===== src/rtl/execute_mul_wbqueue_if.sv =====
// Interface between the MUL return stage, the MUL issue stage and the ROB writeback port.
// The master modport is the writeback queue. The slave modport is the surrounding pipeline.
interface execute_mul_wbqueue_if;
  logic        i_issue_fire;
  logic        o_issue_ready;
  logic        i_valid;
  logic [63:0] i_product;
  logic [3:0]  i_dst_rob;
  logic [7:0]  i_fid;
  logic        i_mul_cmd;
  logic        i_flush;
  logic        o_wb_valid;
  logic        i_wb_ready;
  logic [31:0] o_wb_value;
  logic [3:0]  o_wb_rob;
  logic [7:0]  o_wb_fid;

  modport master (
    input  i_issue_fire, i_valid, i_product, i_dst_rob, i_fid, i_mul_cmd, i_flush, i_wb_ready,
    output o_issue_ready, o_wb_valid, o_wb_value, o_wb_rob, o_wb_fid
  );

  modport slave (
    output i_issue_fire, i_valid, i_product, i_dst_rob, i_fid, i_mul_cmd, i_flush, i_wb_ready,
    input  o_issue_ready, o_wb_valid, o_wb_value, o_wb_rob, o_wb_fid
  );
endinterface


===== src/rtl/execute_mul_wbqueue.sv =====
// Return end of the MUL pipe: selects a product word, queues the results and drives ROB writeback.
// Issue credit covers both queued and in-flight results, so the queue can never overflow.
module execute_mul_wbqueue #(
  parameter int DEPTH = 4,
  parameter int CNT_W = $clog2(DEPTH) + 1
) (
  input  logic                  clk,
  input  logic                  reset,
  execute_mul_wbqueue_if.master bus
);
  localparam int PTR_W = $clog2(DEPTH);

  typedef struct packed {
    logic [31:0] value;
    logic [3:0]  rob;
    logic [7:0]  fid;
  } entry_t;

  entry_t           mem_q [DEPTH];
  entry_t           wr_entry;
  entry_t           head;
  logic [PTR_W-1:0] wr_ptr_q, wr_ptr_d;
  logic [PTR_W-1:0] rd_ptr_q, rd_ptr_d;
  logic [CNT_W-1:0] count_q, count_d;
  logic [CNT_W-1:0] inflight_q, inflight_d;
  logic [CNT_W-1:0] drop_cnt_q, drop_cnt_d;
  logic [CNT_W:0]   credit_used;
  logic             wb_valid;
  logic             push;
  logic             drop;
  logic             pop;

  assign wb_valid = (count_q != '0);
  assign push     = bus.i_valid & ~bus.i_flush & (drop_cnt_q == '0);
  assign drop     = bus.i_valid & ~bus.i_flush & (drop_cnt_q != '0);
  assign pop      = wb_valid & bus.i_wb_ready & ~bus.i_flush;

  always_comb begin
    wr_entry.value = bus.i_mul_cmd ? bus.i_product[63:32] : bus.i_product[31:0];
    wr_entry.rob   = bus.i_dst_rob;
    wr_entry.fid   = bus.i_fid;
  end

  // NOTE: every always_comb output gets a default first, so no path can infer a latch.
  always_comb begin
    wr_ptr_d   = wr_ptr_q;
    rd_ptr_d   = rd_ptr_q;
    count_d    = count_q;
    drop_cnt_d = drop_cnt_q;
    // Every issued op returns exactly once, dropped or not, so inflight ignores flush.
    inflight_d = inflight_q + CNT_W'(bus.i_issue_fire) - CNT_W'(bus.i_valid);

    if (bus.i_flush) begin
      wr_ptr_d   = '0;
      rd_ptr_d   = '0;
      count_d    = '0;
      drop_cnt_d = inflight_d;
    end else begin
      if (push) wr_ptr_d = wr_ptr_q + PTR_W'(1);
      if (pop)  rd_ptr_d = rd_ptr_q + PTR_W'(1);
      count_d    = count_q + CNT_W'(push) - CNT_W'(pop);
      drop_cnt_d = drop_cnt_q - CNT_W'(drop);
    end
  end

  // NOTE: sequential state uses non-blocking assignments only, so every flop sees pre-edge values.
  always_ff @(posedge clk) begin
    if (reset) begin
      wr_ptr_q   <= '0;
      rd_ptr_q   <= '0;
      count_q    <= '0;
      inflight_q <= '0;
      drop_cnt_q <= '0;
    end else begin
      wr_ptr_q   <= wr_ptr_d;
      rd_ptr_q   <= rd_ptr_d;
      count_q    <= count_d;
      inflight_q <= inflight_d;
      drop_cnt_q <= drop_cnt_d;
    end
  end

  // NOTE: storage is deliberately not reset; count_q gates its visibility, so stale data is harmless.
  always_ff @(posedge clk) begin
    if (push) mem_q[wr_ptr_q] <= wr_entry;
  end

  assign head        = mem_q[rd_ptr_q];
  assign credit_used = {1'b0, count_q} + {1'b0, inflight_q};

  assign bus.o_issue_ready = (credit_used < (CNT_W+1)'(DEPTH));
  assign bus.o_wb_valid    = wb_valid;
  assign bus.o_wb_value    = head.value;
  assign bus.o_wb_rob      = head.rob;
  assign bus.o_wb_fid      = head.fid;
endmodule


===== src/flat_wrapper.sv =====
// flat-port wrapper written by rule: the top's interface ports become plain ports
module execute_mul_wbqueue_flat 
#(
  parameter int DEPTH = 4,
  parameter int CNT_W = $clog2(DEPTH) + 1
)
  (clk, reset, bus_i_issue_fire, bus_i_valid, bus_i_product, bus_i_dst_rob, bus_i_fid, bus_i_mul_cmd, bus_i_flush, bus_i_wb_ready, bus_o_issue_ready, bus_o_wb_valid, bus_o_wb_value, bus_o_wb_rob, bus_o_wb_fid);
  execute_mul_wbqueue_if bus_i ();
  input  logic clk;
  input  logic reset;
  input wire logic [$bits(bus_i.i_issue_fire)-1:0] bus_i_issue_fire;
  input wire logic [$bits(bus_i.i_valid)-1:0] bus_i_valid;
  input wire logic [$bits(bus_i.i_product)-1:0] bus_i_product;
  input wire logic [$bits(bus_i.i_dst_rob)-1:0] bus_i_dst_rob;
  input wire logic [$bits(bus_i.i_fid)-1:0] bus_i_fid;
  input wire logic [$bits(bus_i.i_mul_cmd)-1:0] bus_i_mul_cmd;
  input wire logic [$bits(bus_i.i_flush)-1:0] bus_i_flush;
  input wire logic [$bits(bus_i.i_wb_ready)-1:0] bus_i_wb_ready;
  output wire logic [$bits(bus_i.o_issue_ready)-1:0] bus_o_issue_ready;
  output wire logic [$bits(bus_i.o_wb_valid)-1:0] bus_o_wb_valid;
  output wire logic [$bits(bus_i.o_wb_value)-1:0] bus_o_wb_value;
  output wire logic [$bits(bus_i.o_wb_rob)-1:0] bus_o_wb_rob;
  output wire logic [$bits(bus_i.o_wb_fid)-1:0] bus_o_wb_fid;
  assign bus_i.i_issue_fire = bus_i_issue_fire;
  assign bus_i.i_valid = bus_i_valid;
  assign bus_i.i_product = bus_i_product;
  assign bus_i.i_dst_rob = bus_i_dst_rob;
  assign bus_i.i_fid = bus_i_fid;
  assign bus_i.i_mul_cmd = bus_i_mul_cmd;
  assign bus_i.i_flush = bus_i_flush;
  assign bus_i.i_wb_ready = bus_i_wb_ready;
  assign bus_o_issue_ready = bus_i.o_issue_ready;
  assign bus_o_wb_valid = bus_i.o_wb_valid;
  assign bus_o_wb_value = bus_i.o_wb_value;
  assign bus_o_wb_rob = bus_i.o_wb_rob;
  assign bus_o_wb_fid = bus_i.o_wb_fid;
  execute_mul_wbqueue #(.DEPTH(DEPTH), .CNT_W(CNT_W)) u_core (.clk(clk), .reset(reset), .bus(bus_i));
endmodule

===== config.mk =====
export PLATFORM = ihp-sg13g2
export DESIGN_NAME = execute_mul_wbqueue_flat
export DESIGN_NICKNAME = d
export VERILOG_FILES = /design/src/rtl/execute_mul_wbqueue_if.sv /design/src/rtl/execute_mul_wbqueue.sv /design/src/flat_wrapper.sv
export SDC_FILE = /design/constraint.sdc
export NUM_CORES = 1
export LEC_CHECK = 0
export BUFFER_PORTS_ARGS = -buffer_cell sg13g2_buf_2
export CORE_MARGIN = 20
export CORE_UTILIZATION = 52
export CTS_CLUSTER_SIZE = 8
export DETAILED_ROUTE_END_ITERATION = 7
export HOLD_SLACK_MARGIN = 0.02
export MAX_ROUTING_LAYER = Metal4
export PLACE_DENSITY = 0.75
export SETUP_SLACK_MARGIN = 0.5
export SYNTH_ARGS = -nofsm -noshare
export SYNTH_HDL_FRONTEND = slang
export SYNTH_SLANG_ARGS = --single-unit

===== constraint.sdc =====
create_clock -name clk -period 1 [get_ports clk]
set_input_delay 0.05 -clock clk [delete_from_list [all_inputs] [get_ports clk]]
set_output_delay 0.05 -clock clk [all_outputs]
set_load 0.02 [all_outputs]

Yosys cells after proc, flatten, opt, wreduce, memory -nomap -nowiden
Memories as Yosys holds them, arrays and structs flattened. A register that Yosys moved wholly into a read port is not among the register bits.
Cells that the tools add are included.
- bits in registers: 13
- RAM bits: 176
- input port bits: 83
- output and inout port bits: 46
- memories kept: 1
- memories (name ; words ; width ; rd ports ; clocked after Yosys merged registers in ; write ports ; RTL line ; source):
    u_core.mem_q ; 4 ; 44 ; 1 ; 1 ; 1 ; execute_mul_wbqueue.sv:19 ; entry_t mem_q [DEPTH];
- magnitude comparators: 1
- bitwise logic cells: 6
- reduce and logical (&&, ||, !) cells: 4
- add/sub/neg operators: 8
- multiplexer cells: 6
- operator list (cell ; number):
    2-to-1 mux 32 bit ; 1
    subtractor 3 x 1 -> 3 bit ; 3
    adder 3 x 1 -> 3 bit ; 2
    nonzero test 3 bit ; 2
    AND 1 bit ; 5
    adder 2 x 1 -> 2 bit (second input constant) ; 2
    adder 3 x 3 -> 4 bit ; 1
    < comparator 4 x 3 -> 1 bit (second input constant) ; 1
    2-to-1 mux 2 bit ; 2
    zero test 3 bit ; 1
    2-to-1 mux 3 bit ; 1
    2-to-1 mux 1 bit ; 2
    OR reduction 2 bit ; 1
    NOT 1 bit ; 1

Logic depth before layout (Yosys ltp)
Gate-level depths: netlist of run 1.
- word-level depth: 5
- gate-level depth with buffers: 9

Worst setup path after synthesis of run 1
OpenSTA, ideal clock, no wires.
- path kind: register -> register
- start: reg u_core.drop_cnt_q[1]
- end: mem u_core.mem_q[3][25] (netlist bit)
- period minus slack after synthesis: 1.027 ns
- path slack: -0.027 ns
- data arrival time: 0.904 ns
- path buffers: 4
- stages on the path, launching flop included: 9
- path through: dfrbpq_1 -> buf_4 -> nor3_2 -> and4_1 -> buf_8 -> buf_16 -> buf_8 -> nor2_1 -> a21oi_1
- cells in the longest elaborated chain, start to end: 4
- ends and longest elaborated chain (item ; RTL line ; source):
    from (decl) ; execute_mul_wbqueue.sv:26 ; logic [CNT_W-1:0] drop_cnt_q, drop_cnt_d;
    from (signal assigned) ; execute_mul_wbqueue.sv:79 ; drop_cnt_q <= drop_cnt_d;
    zero test 3 bit ; execute_mul_wbqueue.sv:34 ; assign push = bus.i_valid & ~bus.i_flush & (drop_cnt_q == '0);
    AND 1 bit ; execute_mul_wbqueue.sv:34 ;
    2-to-1 mux 1 bit ; execute_mul_wbqueue.sv:85 ; if (push) mem_q[wr_ptr_q] <= wr_entry;
    2-to-1 mux 1 bit (not written as such) ; execute_mul_wbqueue.sv:85 ;
    to (decl) ; execute_mul_wbqueue.sv:19 ;
Every way passes these cells.

Worst setup path in the final report of run 1
- start: reg u_core.drop_cnt_q[1]
- end: reg u_core.count_q[1]
- cells in the longest elaborated chain, start to end: 4
- ends and longest elaborated chain (item ; RTL line ; source):
    zero test 3 bit ; execute_mul_wbqueue.sv:34 ;
    AND 1 bit ; execute_mul_wbqueue.sv:34 ;
    adder 3 x 1 -> 3 bit ; execute_mul_wbqueue.sv:61 ; count_d = count_q + CNT_W'(push) - CNT_W'(pop);
    subtractor 3 x 1 -> 3 bit ; execute_mul_wbqueue.sv:61 ;
    to (signal assigned) ; execute_mul_wbqueue.sv:77 ; count_q <= count_d;
    to (decl) ; execute_mul_wbqueue.sv:24 ; logic [CNT_W-1:0] count_q, count_d;
Every way passes these cells.
A chain may end at the register's enable or synchronous reset.

==> metrics, run 1 <==
outcome=finished with violations; failing checks=negative hold slack, max-fanout violations, negative setup slack; sequential area share after synthesis=0.5729; relative slew slack=0.8771; Hold Path Stages=3; worst-skew pair later-pin latency=between 300 and 400 ps; Area Overhead vs Synth=50.91%; critical path's largest stage delay=200 ps; Core Rows=46; die height=217.2 um; Critical Path Start Type=flip-flop; CP max FO=5; vias in the first global route=7341; hold_sp=bus_i_product[44]; final hold slack=-6.896 ps; Setup violations, final=roughly 230; endpoint class of the critical path=flip-flop; Placement Setup Slack=-115.2 ps; largest net degree at the start of global routing=17; grt ovf=0; TritonCTS clock tree=done; leak pwr=around 670 nW; Die ar.=0.04719 mm2; Layout fillers=between 900 and 1000; Metal2 wire length=just over 20000 um; Final period util=1.273; die span in x=around 220 um; min Tclk post-route=1273 ps; min-delay worst type=in2reg; clk sinks=between 150 and 200; number of routed nets with antenna violations=0; Synth Instances=751; post-synthesis register bit count=191; max-fanout violation count=1; final hold vios=6; Slew @ Worst Pin=~310 ps; Antenna Cells=0; worst vdd ir=11320 uV; routability cong.=0.6738; Slew Limit Fails=0; antenna violations before repair=0; core area=~0.031 mm2; WP buf/inv=5; slowest CP cell=nor3_2; CP arrival=~1500 ps; DR WL/cell=approximately 28 um; num tapcells=0; Via density=between 5 and 6; Total Power=0.02213 W; Metal3 WL post-DR=14080 um; Metal4 wire len=a little over 800 um; final worst setup slack=-273.4 ps; Starting Density=0.5318; synthesized area=between 0.015 and 0.02 mm2; DP HPWL=roughly 23000 um; most frequent cells in the layout=191 x tiehi, 182 x dfrbpq_1, 140 x buf_2; number of DRC markers in iteration 0=between 300 and 400; share of layout cells above drive strength 1=0.3307; DRC viols=0; reg2reg path depth=9; final core area utilization=0.8025; final net count=1326; IO Count=129; highest clock rate=approximately 790 MHz; Post-CTS Hold Buffers=18; WHS Endpoint=u_core.mem_q[3][24]; first-pass GRT wire length=51670 um; reg2reg setup slack=-270 ps; H-tree levels=5; drt pass-1 iters=4; Cell variety after synth=32; power density cells=897.9 mW/mm2; CTS Root Cell=buf_8; max-cap violation count=0; GRT Resource Usage Total=0.1302; most common cell after layout, fill and taps aside=tiehi; skew final=7.577 ps; clock buffer count from CTS=49; syn_area_per_cell=21.75 um2; Clock Tree Buf Depth=3; clk slew on worst S/H paths=around 30 ps; RR Startpoint=u_core.drop_cnt_q[1]; cell family with most CP delay=buffers and inverters; Crit Path Category=reg2reg; Cell Chain, Critical Path=nor3_2 -> buf_1 -> buf_1 -> buf_2 -> buf_2 -> buf_8 -> a21o_1 -> mux2_1 -> nand3_1; port bufs=128; Post-Route WL=35150 um; RSZ-0062 raised after global routing=true; DR vias=7054; worst r2r dst=u_core.count_q[1]; CP required=~1300 ps; Warnings, synthesis=1
-- power breakdown --
| part | switching (W) | total (W) | internal [W] |
|---|---|---|---|
| registers | 0.000382 | 0.0120 | 0.0117 |
| logic | 0.00133 | 0.00293 | 0.00160 |
| clock network | 0.00239 | 0.00716 | 0.00476 |
-- Yosys cell counts --
library cell / number / area [um2]
dfrbpq_1: 191 / 9357
nand2_1: 100 / 725.8
o21ai_1: 100 / 907.2
a21oi_1: 71 / 644.1
mux2_1: 51 / 925.3
nor2_1: 47 / 341.1
mux4_1: 44 / 1677
nor2b_1: 38 / 344.7
buf_8: 20 / 471.7
buf_1: 17 / 123.4
buf_2: 15 / 136.1
buf_4: 9 / 130.6
inv_1: 6 / 32.66
nand3_1: 6 / 54.43
nand4_1: 6 / 65.32
xor2_1: 5 / 72.58
nand2b_1: 3 / 27.22
xnor2_1: 3 / 43.55
a22oi_1: 2 / 21.70
and2_1: 2 / 18.14
or2_1: 2 / 18.14
or3_1: 2 / 25.40
or4_1: 2 / 29.03
a21o_1: 1 / 12.70
and3_1: 1 / 12.70
and4_1: 1 / 14.52
buf_16: 1 / 45.36
nand3b_1: 1 / 12.70
nor3_1: 1 / 9.072
nor3_2: 1 / 16.33
nor4_1: 1 / 10.89
tiehi: 1 / 7.258
-- layout make-up --
class	instances	area (um2)	share of cell area
repair buffers	313	5902	0.2395
clock buffers	50	1511	0.06132
tie cells	191	1386	0.05624
inverters	6	32.66	0.001325
clock inverters	1	5.443	0.0002208
flip-flops and latches	191	9373	0.3803
multi-input cells	491	6437	0.2612
-- state kept, by name (all words and copies together), names as in the netlist, named ones only --
signal             cells
u_core.inflight_q      3
u_core.wr_ptr_q        2
u_core.mem_q         176
u_core.count_q         3
u_core.drop_cnt_q      3
u_core.rd_ptr_q        2
-- routing by layer --
metal   share of wire  track usage  vias up
Metal5              0            -        -
Metal4          0.024            0        0
Metal3           0.40       0.1410      151
Metal2           0.58       0.2465     3261
Metal1              -            -     3642
-- worst max-delay path by stage --
stage / from / slack, ps / end / cells after the start
after floorplan: u_core.drop_cnt_q[0] / 1 / u_core.mem_q[3][10] / 6
after global placement: bus_i_valid / -50 / u_core.mem_q[1][41] / 7
after detailed placement: bus_i_valid / -120 / u_core.mem_q[1][36] / 7
after CTS: flip-flop / -240 / bus_o_wb_value[30] / 4
after global routing: u_core.drop_cnt_q[1] / -320 / u_core.mem_q[1][39] / 7
final: u_core.drop_cnt_q[1] / -270 / u_core.count_q[1] / 9
-- kinds of logic after synthesis --
kind of cell | share of synthesized area
compound gates | 0.09709
xor+xnor | 0.007110
buf+inv | 0.05754
flops | 0.5729
mux | 0.1593
other cells | 0.0004443
simple gates | 0.1056
-- tightest hold or removal path: cells and delay by family --
family | cells | cell delay, ps
AOI/OAI and AO/OA | 2 | 200
buffers and inverters | 1 | 50
-- timing repair --
| item | 4_1_cts | 5_1_grt |
|---|---|---|
| setup endpoints to repair | 237 | 237 |
| setup buffers | 25 | 25 |
| hold endpoints to repair | 157 | 49 |
| pin swaps | 26 | 13 |
| resized for setup | 223 | 82 |
-- per-stage QoR --
step | std cells | setup TNS (ps) | instance area (um2)
global placement | 1124 | -1188 | 19550
detailed placement | 1124 | -5957 | 19550
global route | 1243 | -53740 | 24650
CTS | 1218 | -18490 | 23710
finish | 1243 | -40330 | 24650
floorplan | 941 | 0 | 18320
Note: power is estimated with default switching activity, not from simulation.
==> run 2, diff against run 1 <==
--- a/config.mk
+++ b/config.mk
@@ -6,6 +6,7 @@
 export NUM_CORES = 1
 export LEC_CHECK = 0
 export BUFFER_PORTS_ARGS = -buffer_cell sg13g2_buf_2
+export CORE_ASPECT_RATIO = 1.4
 export CORE_MARGIN = 20
 export CORE_UTILIZATION = 52
 export CTS_CLUSTER_SIZE = 8
==> metrics, run 2 (synthesis gave the netlist of run 1 again) <==
Final period util=1.244 (was 1.273); Cell Chain, Critical Path=buf_16 -> buf_16 -> mux4_1 -> buf_8 (was nor3_2 -> buf_1 -> buf_1 -> buf_2 -> buf_2 -> buf_8 -> a21o_1 -> mux2_1 -> nand3_1); Metal2 usage=0.2572 (was 0.2465); worst-skew pair later-pin latency=370 ps (was 380 ps); antenna violations before repair=0 (unchanged); DR vias=7026 (was 7054); Slew @ Worst Pin=320.0 ps (was 308.3 ps); IO Count=129 (unchanged); leak pwr=651.6 nW (was 671.3 nW); Metal3 WL post-DR=13390 um (was 14080 um); grt ovf=0 (unchanged); Clock Tree Buf Depth=3 (unchanged); relative slew slack=0.8724 (was 0.8771); Total Power=0.02202 W (was 0.02213 W); outcome=finished with violations (unchanged); vias in the first global route=7329 (was 7341); most frequent CP cell=buf_16; Area Overhead vs Synth=51.14% (was 50.91%); clock buffer count from CTS=49 (unchanged); DP HPWL=22570 um (was 22620 um); final net count=1317 (was 1326); Largest Register=u_core.mem_q (unchanged); number of routed nets with antenna violations=0 (unchanged); H-tree levels=5 (unchanged); clk slew on worst S/H paths=30 ps (about the same); CTS Root Cell=buf_8 (unchanged); first-pass GRT wire length=51860 um (was 51670 um); final hold slack=-10.07 ps (was -6.896 ps); largest net degree at the start of global routing=17 (unchanged); endpoint class of the critical path=primary output (was flip-flop); Global Route Metal3 Usage=0.1361 (was 0.1410); max-fanout violation count=1 (unchanged); final worst setup slack=-243.7 ps (was -273.4 ps); GRT Metal4 Usage=0.002269 (was 0); Metal4 wire len=1340 um (was 826 um); Metal2 wire length=20180 um (was 20240 um); slowest CP cell=mux4_1 (was nor3_2); drt pass-1 iters=4 (unchanged); number of DRC markers in iteration 0=367 (was 340); routability cong.=0.6625 (was 0.6738); worst vdd ir=26450 uV (was 11320 uV); skew final=8.435 ps (was 7.577 ps); CP required=950 ps (was 1260 ps); DR WL/cell=28.29 um (was 28.28 um); CP max FO=7 (was 5); busiest grt layer=Metal2 (unchanged); Post-Route WL=34910 um (was 35150 um); clk sinks=191 (unchanged); die height=249.7 um (was 217.2 um); Post-CTS Hold Buffers=21 (was 18); Slew Limit Fails=0 (unchanged); most common cell after layout, fill and taps aside=tiehi (unchanged); min-delay worst type=in2reg (unchanged); Critical Path Start Type=flip-flop (unchanged); Placement Setup Slack=-167.8 ps (was -115.2 ps); power density cells=891.8 mW/mm2 (was 897.9 mW/mm2); RSZ-0062 raised after global routing=true (unchanged); failing checks=negative hold slack, max-fanout violations, negative setup slack (unchanged); min Tclk post-route=1244 ps (was 1273 ps); most frequent cells in the layout=191 x tiehi, 183 x dfrbpq_1, 139 x buf_2 (was 191 x tiehi, 182 x dfrbpq_1, 140 x buf_2); Layout fillers=962 (was 960); Final TNS setup=-32360 ps (was -40330 ps); highest clock rate=804.1 MHz (was 785.3 MHz); critical path's largest stage delay=280 ps (was 200 ps); core area=0.03047 mm2 (was 0.03071 mm2); max reg flops=176 (unchanged); Die ar.=0.04739 mm2 (was 0.04719 mm2); TritonCTS clock tree=done (unchanged); DRC viols=0 (unchanged); final hold vios=5 (was 6); GRT Resource Usage Total=0.1322 (was 0.1302); Starting Density=0.5360 (was 0.5318); Setup violations, final=226 (unchanged); port bufs=128 (unchanged); max-cap violation count=0 (unchanged); Core Rows=54 (was 46); num tapcells=0 (unchanged); die span in x=189.8 um (was 217.2 um); share of layout cells above drive strength 1=0.3387 (was 0.3307); CP arrival=1190 ps (was 1530 ps); Via density=5.694 (was 5.675); Antenna Cells=0 (unchanged); Crit Path Category=reg2out (was reg2reg)
-- run 2: repair_timing --
item                                    4_1_cts  5_1_grt
endpoints found under the setup margin      237      237
setup buffers                                27       19
endpoints found under the hold margin       154       37
resized for setup                           226       77
cloned                                        0        0
pin swaps                                    17       12
-- run 2: layout make-up --
class	count	area (um2)	share of cell area
sequential	191	9371	0.3796
multi-input combinational	491	6472	0.2622
timing repair buffer	304	5908	0.2393
clock buffer	50	1511	0.06122
tie	191	1386	0.05615
inverter	6	32.66	0.001323
clock inverter	1	5.443	0.0002205
-- run 2: final timing paths --
path	from	to	slack, ps	depth (start not counted)
worst max-delay path	flip-flop	bus_o_wb_value[12]	-240	4
worst min-delay path	bus_i_product[46]	u_core.mem_q[3][26]	-10	3
worst max register to register	u_core.drop_cnt_q[0]	u_core.mem_q[3][6]	-200	8
worst min register to register	u_core.mem_q[2][32]	u_core.mem_q[2][32]	280	2
-- run 2: report_power, final --
group	internal (W)	total, W	switching, W
Clock	0.00476	0.00711	0.00235
Combinational	0.00153	0.00286	0.00132
Sequential	0.0117	0.0120	0.000383
Total	0.0180	0.0220	0.00406
-- run 2: critical path: cells and delay by family, from the launching register on --
kind / cells / cell delay, ps
flops: 1 / 240
buf+inv: 3 / 300
mux: 1 / 280
-- run 2: through the flow --
step	util	instance area [um2]	hold slack [ps]	std cells
floorplan	-	18320	179.1	941
global placement	0.6423	19570	232.6	1116
detailed placement	0.6423	19570	238.9	1116
CTS	0.7839	23880	-37.65	1215
global route	0.8102	24690	-51.78	1234
finish	0.8102	24690	-10.07	1234
-- run 2: routing by layer --
metal / share of wire / vias up
Metal4: 0.038 / 0
Metal3: 0.38 / 177
Metal1: - / 3633
Metal2: 0.58 / 3216
Metal5: 0 / -
==> run 3, diff against run 2 <==
--- a/config.mk
+++ b/config.mk
@@ -14,6 +14,7 @@
 export HOLD_SLACK_MARGIN = 0.02
 export MAX_ROUTING_LAYER = Metal4
 export PLACE_DENSITY = 0.75
+export REMOVE_ABC_BUFFERS = 1
 export SETUP_SLACK_MARGIN = 0.5
 export SYNTH_ARGS = -nofsm -noshare
 export SYNTH_HDL_FRONTEND = slang
==> metrics, run 3 (synthesis gave the netlist of run 1 again) <==
outcome=finished with violations (unchanged); failing checks=negative hold slack, max-fanout violations, negative setup slack (unchanged); grt ovf=0 (unchanged); skew final=6.980 ps (was 8.435 ps); CP max FO=8 (was 7); Die ar.=0.04739 mm2 (unchanged); drt pass-1 iters=4 (unchanged); min-delay worst type=in2reg (unchanged); most common cell after layout, fill and taps aside=tiehi (unchanged); Post-CTS Hold Buffers=19 (was 21); Clock power frac=0.318 (was 0.323); highest clock rate=802.9 MHz (was 804.1 MHz); most frequent cells in the layout=191 x tiehi, 183 x dfrbpq_1, 139 x buf_2 (unchanged); max reg flops=176 (unchanged); endpoint class of the critical path=primary output (unchanged); critical path's largest stage delay=280 ps (about the same); fin area=0.02513 mm2 (was 0.02469 mm2); GRT Resource Usage Total=0.1358 (was 0.1322); P_int=0.01818 W (was 0.01796 W); Post-DP Area=0.01935 mm2 (was 0.01957 mm2); final worst setup slack=-245.5 ps (was -243.7 ps); vias in the first global route=7430 (was 7329); H-tree levels=5 (unchanged); worst vdd ir=11720 uV (was 26450 uV); Setup violations, final=227 (was 226); min Tclk post-route=1246 ps (was 1244 ps); Starting Density=0.5360 (unchanged); RR Startpoint=u_core.drop_cnt_q[0] (unchanged); CP arrival=1200 ps (was 1190 ps); Critical Path Start Type=flip-flop (unchanged); final net count=1328 (was 1317); num tapcells=0 (unchanged); port bufs=128 (unchanged); largest net degree at the start of global routing=17 (unchanged); Slew Limit Fails=0 (unchanged); max-cap violation count=0 (unchanged); Core Rows=54 (unchanged); first-pass GRT wire length=53090 um (was 51860 um); max-fanout violation count=1 (unchanged); worst-skew pair later-pin latency=370 ps (about the same); CTS Root Cell=buf_8 (unchanged); IO Count=129 (unchanged); CP required=950 ps (about the same); power density cells=892.7 mW/mm2 (was 891.8 mW/mm2); die span in x=189.8 um (unchanged); core area=0.03047 mm2 (unchanged); final hold vios=1 (was 5); DR WL/cell=32.10 um (was 28.29 um); share of layout cells above drive strength 1=0.3424 (was 0.3387); number of DRC markers in iteration 0=485 (was 367); slowest CP cell=mux4_1 (unchanged); combinational share of power=0.144 (was 0.130); Largest Register=u_core.mem_q (unchanged); die height=249.7 um (unchanged); final hold slack=-8.992 ps (was -10.07 ps); Cell Chain, Critical Path=buf_8 -> buf_16 -> mux4_1 -> buf_8 (was buf_16 -> buf_16 -> mux4_1 -> buf_8); antenna violations before repair=0 (unchanged); clk sinks=191 (unchanged); Final Instance Count excl. Fillers=1244 (was 1234); relative slew slack=0.8816 (was 0.8724); Final period util=1.246 (was 1.244); DP HPWL=22500 um (was 22570 um); Clock Tree Buf Depth=3 (unchanged); sequential share of power=0.538 (was 0.547); TritonCTS clock tree=done (unchanged); Post-Route WL=39930 um (was 34910 um); DR vias=7456 (was 7026); Net Sw Frac=0.1898 (was 0.1843); dpl cells=1119 (was 1116); hold_sp=bus_i_product[58] (was bus_i_product[46]); Switching Power=0.004258 W (was 0.004058 W); Area Overhead vs Synth=53.87% (was 51.14%); routability cong.=0.6562 (was 0.6625); RSZ-0062 raised after global routing=true (unchanged); number of routed nets with antenna violations=0 (unchanged); clk slew on worst S/H paths=30 ps (about the same); Slew @ Worst Pin=296.9 ps (was 320.0 ps); clock buffer count from CTS=49 (unchanged); most frequent CP cell=buf_8 (was buf_16); Via density=5.994 (was 5.694); Total Power=0.02244 W (was 0.02202 W); Crit Path Category=reg2out (unchanged); cell family with most CP delay=buffers and inverters (unchanged); DRC viols=0 (unchanged); WP buf/inv=3 (unchanged); leak pwr=638.2 nW (was 651.6 nW); Antenna Cells=0 (unchanged)
-- run 3: cell count changes in the layout (fill, tap and decap cells not counted), sizes merged --
cell	delta
dlygate4sd3	-2
buf	+12
-- run 3: power by group through the flow --
stage | registers, W | clock network (W) | logic, W
after floorplan | 0.0120 | 0 | 0.00153
after global placement | 0.0121 | 0 | 0.00236
after CTS | 0.0120 | 0.00709 | 0.00273
after global routing | 0.0121 | 0.00751 | 0.00344
after detailed placement | 0.0121 | 0 | 0.00240
final | 0.0121 | 0.00713 | 0.00322
-- run 3: final cells by class --
class	instances	area [um2]
sequential	191	9371
multi-input combinational	491	6452
timing repair buffer	315	6379
fill	904	5340
clock buffer	49	1504
tie	191	1386
inverter	6	32.66
clock inverter	1	5.443
-- run 3: routing by layer --
layer / up-vias / wire length (um) / part of all wire / GRT usage
Metal5: - / 0 / 0 / -
Metal4: 0 / 1815 / 0.045 / 0.002269
Metal3: 256 / 15080 / 0.38 / 0.1384
Metal2: 3538 / 23030 / 0.58 / 0.2659
Metal1: 3662 / - / - / -
-- run 3: per-stage QoR --
step	utilization	worst slack (ps)	setup TNS, ps	hold slack (ps)
floorplan	-	-2082	-340040	102.7
global placement	0.6351	-194.4	-9609	235.2
detailed placement	0.6351	-226.0	-13950	233.3
CTS	0.7750	-241.5	-21580	-40.16
global route	0.8248	-303.8	-49810	-45.46
finish	0.8248	-245.5	-36110	-8.992
-- run 3: worst min-delay path, stage by stage --
cell     delay [ps]
buf_2            50
a21oi_1         130
a21oi_2          70
-- run 3: path summary, 6_finish.rpt --
check | end | slack, ps | depth (start not counted)
max | bus_o_wb_value[27] | -250 | 4
min | u_core.mem_q[3][38] | -9 | 3
max reg2reg | u_core.mem_q[0][9] | -230 | 8
min reg2reg | u_core.mem_q[2][20] | 280 | 2
-- run 3: timing repair --
item / CTS / global route
setup buffers: 32 / 24
gates resized for setup: 249 / 116
endpoints found under the setup margin: 237 / 237
pin swaps: 19 / 10
endpoints found under the hold margin: 151 / 33
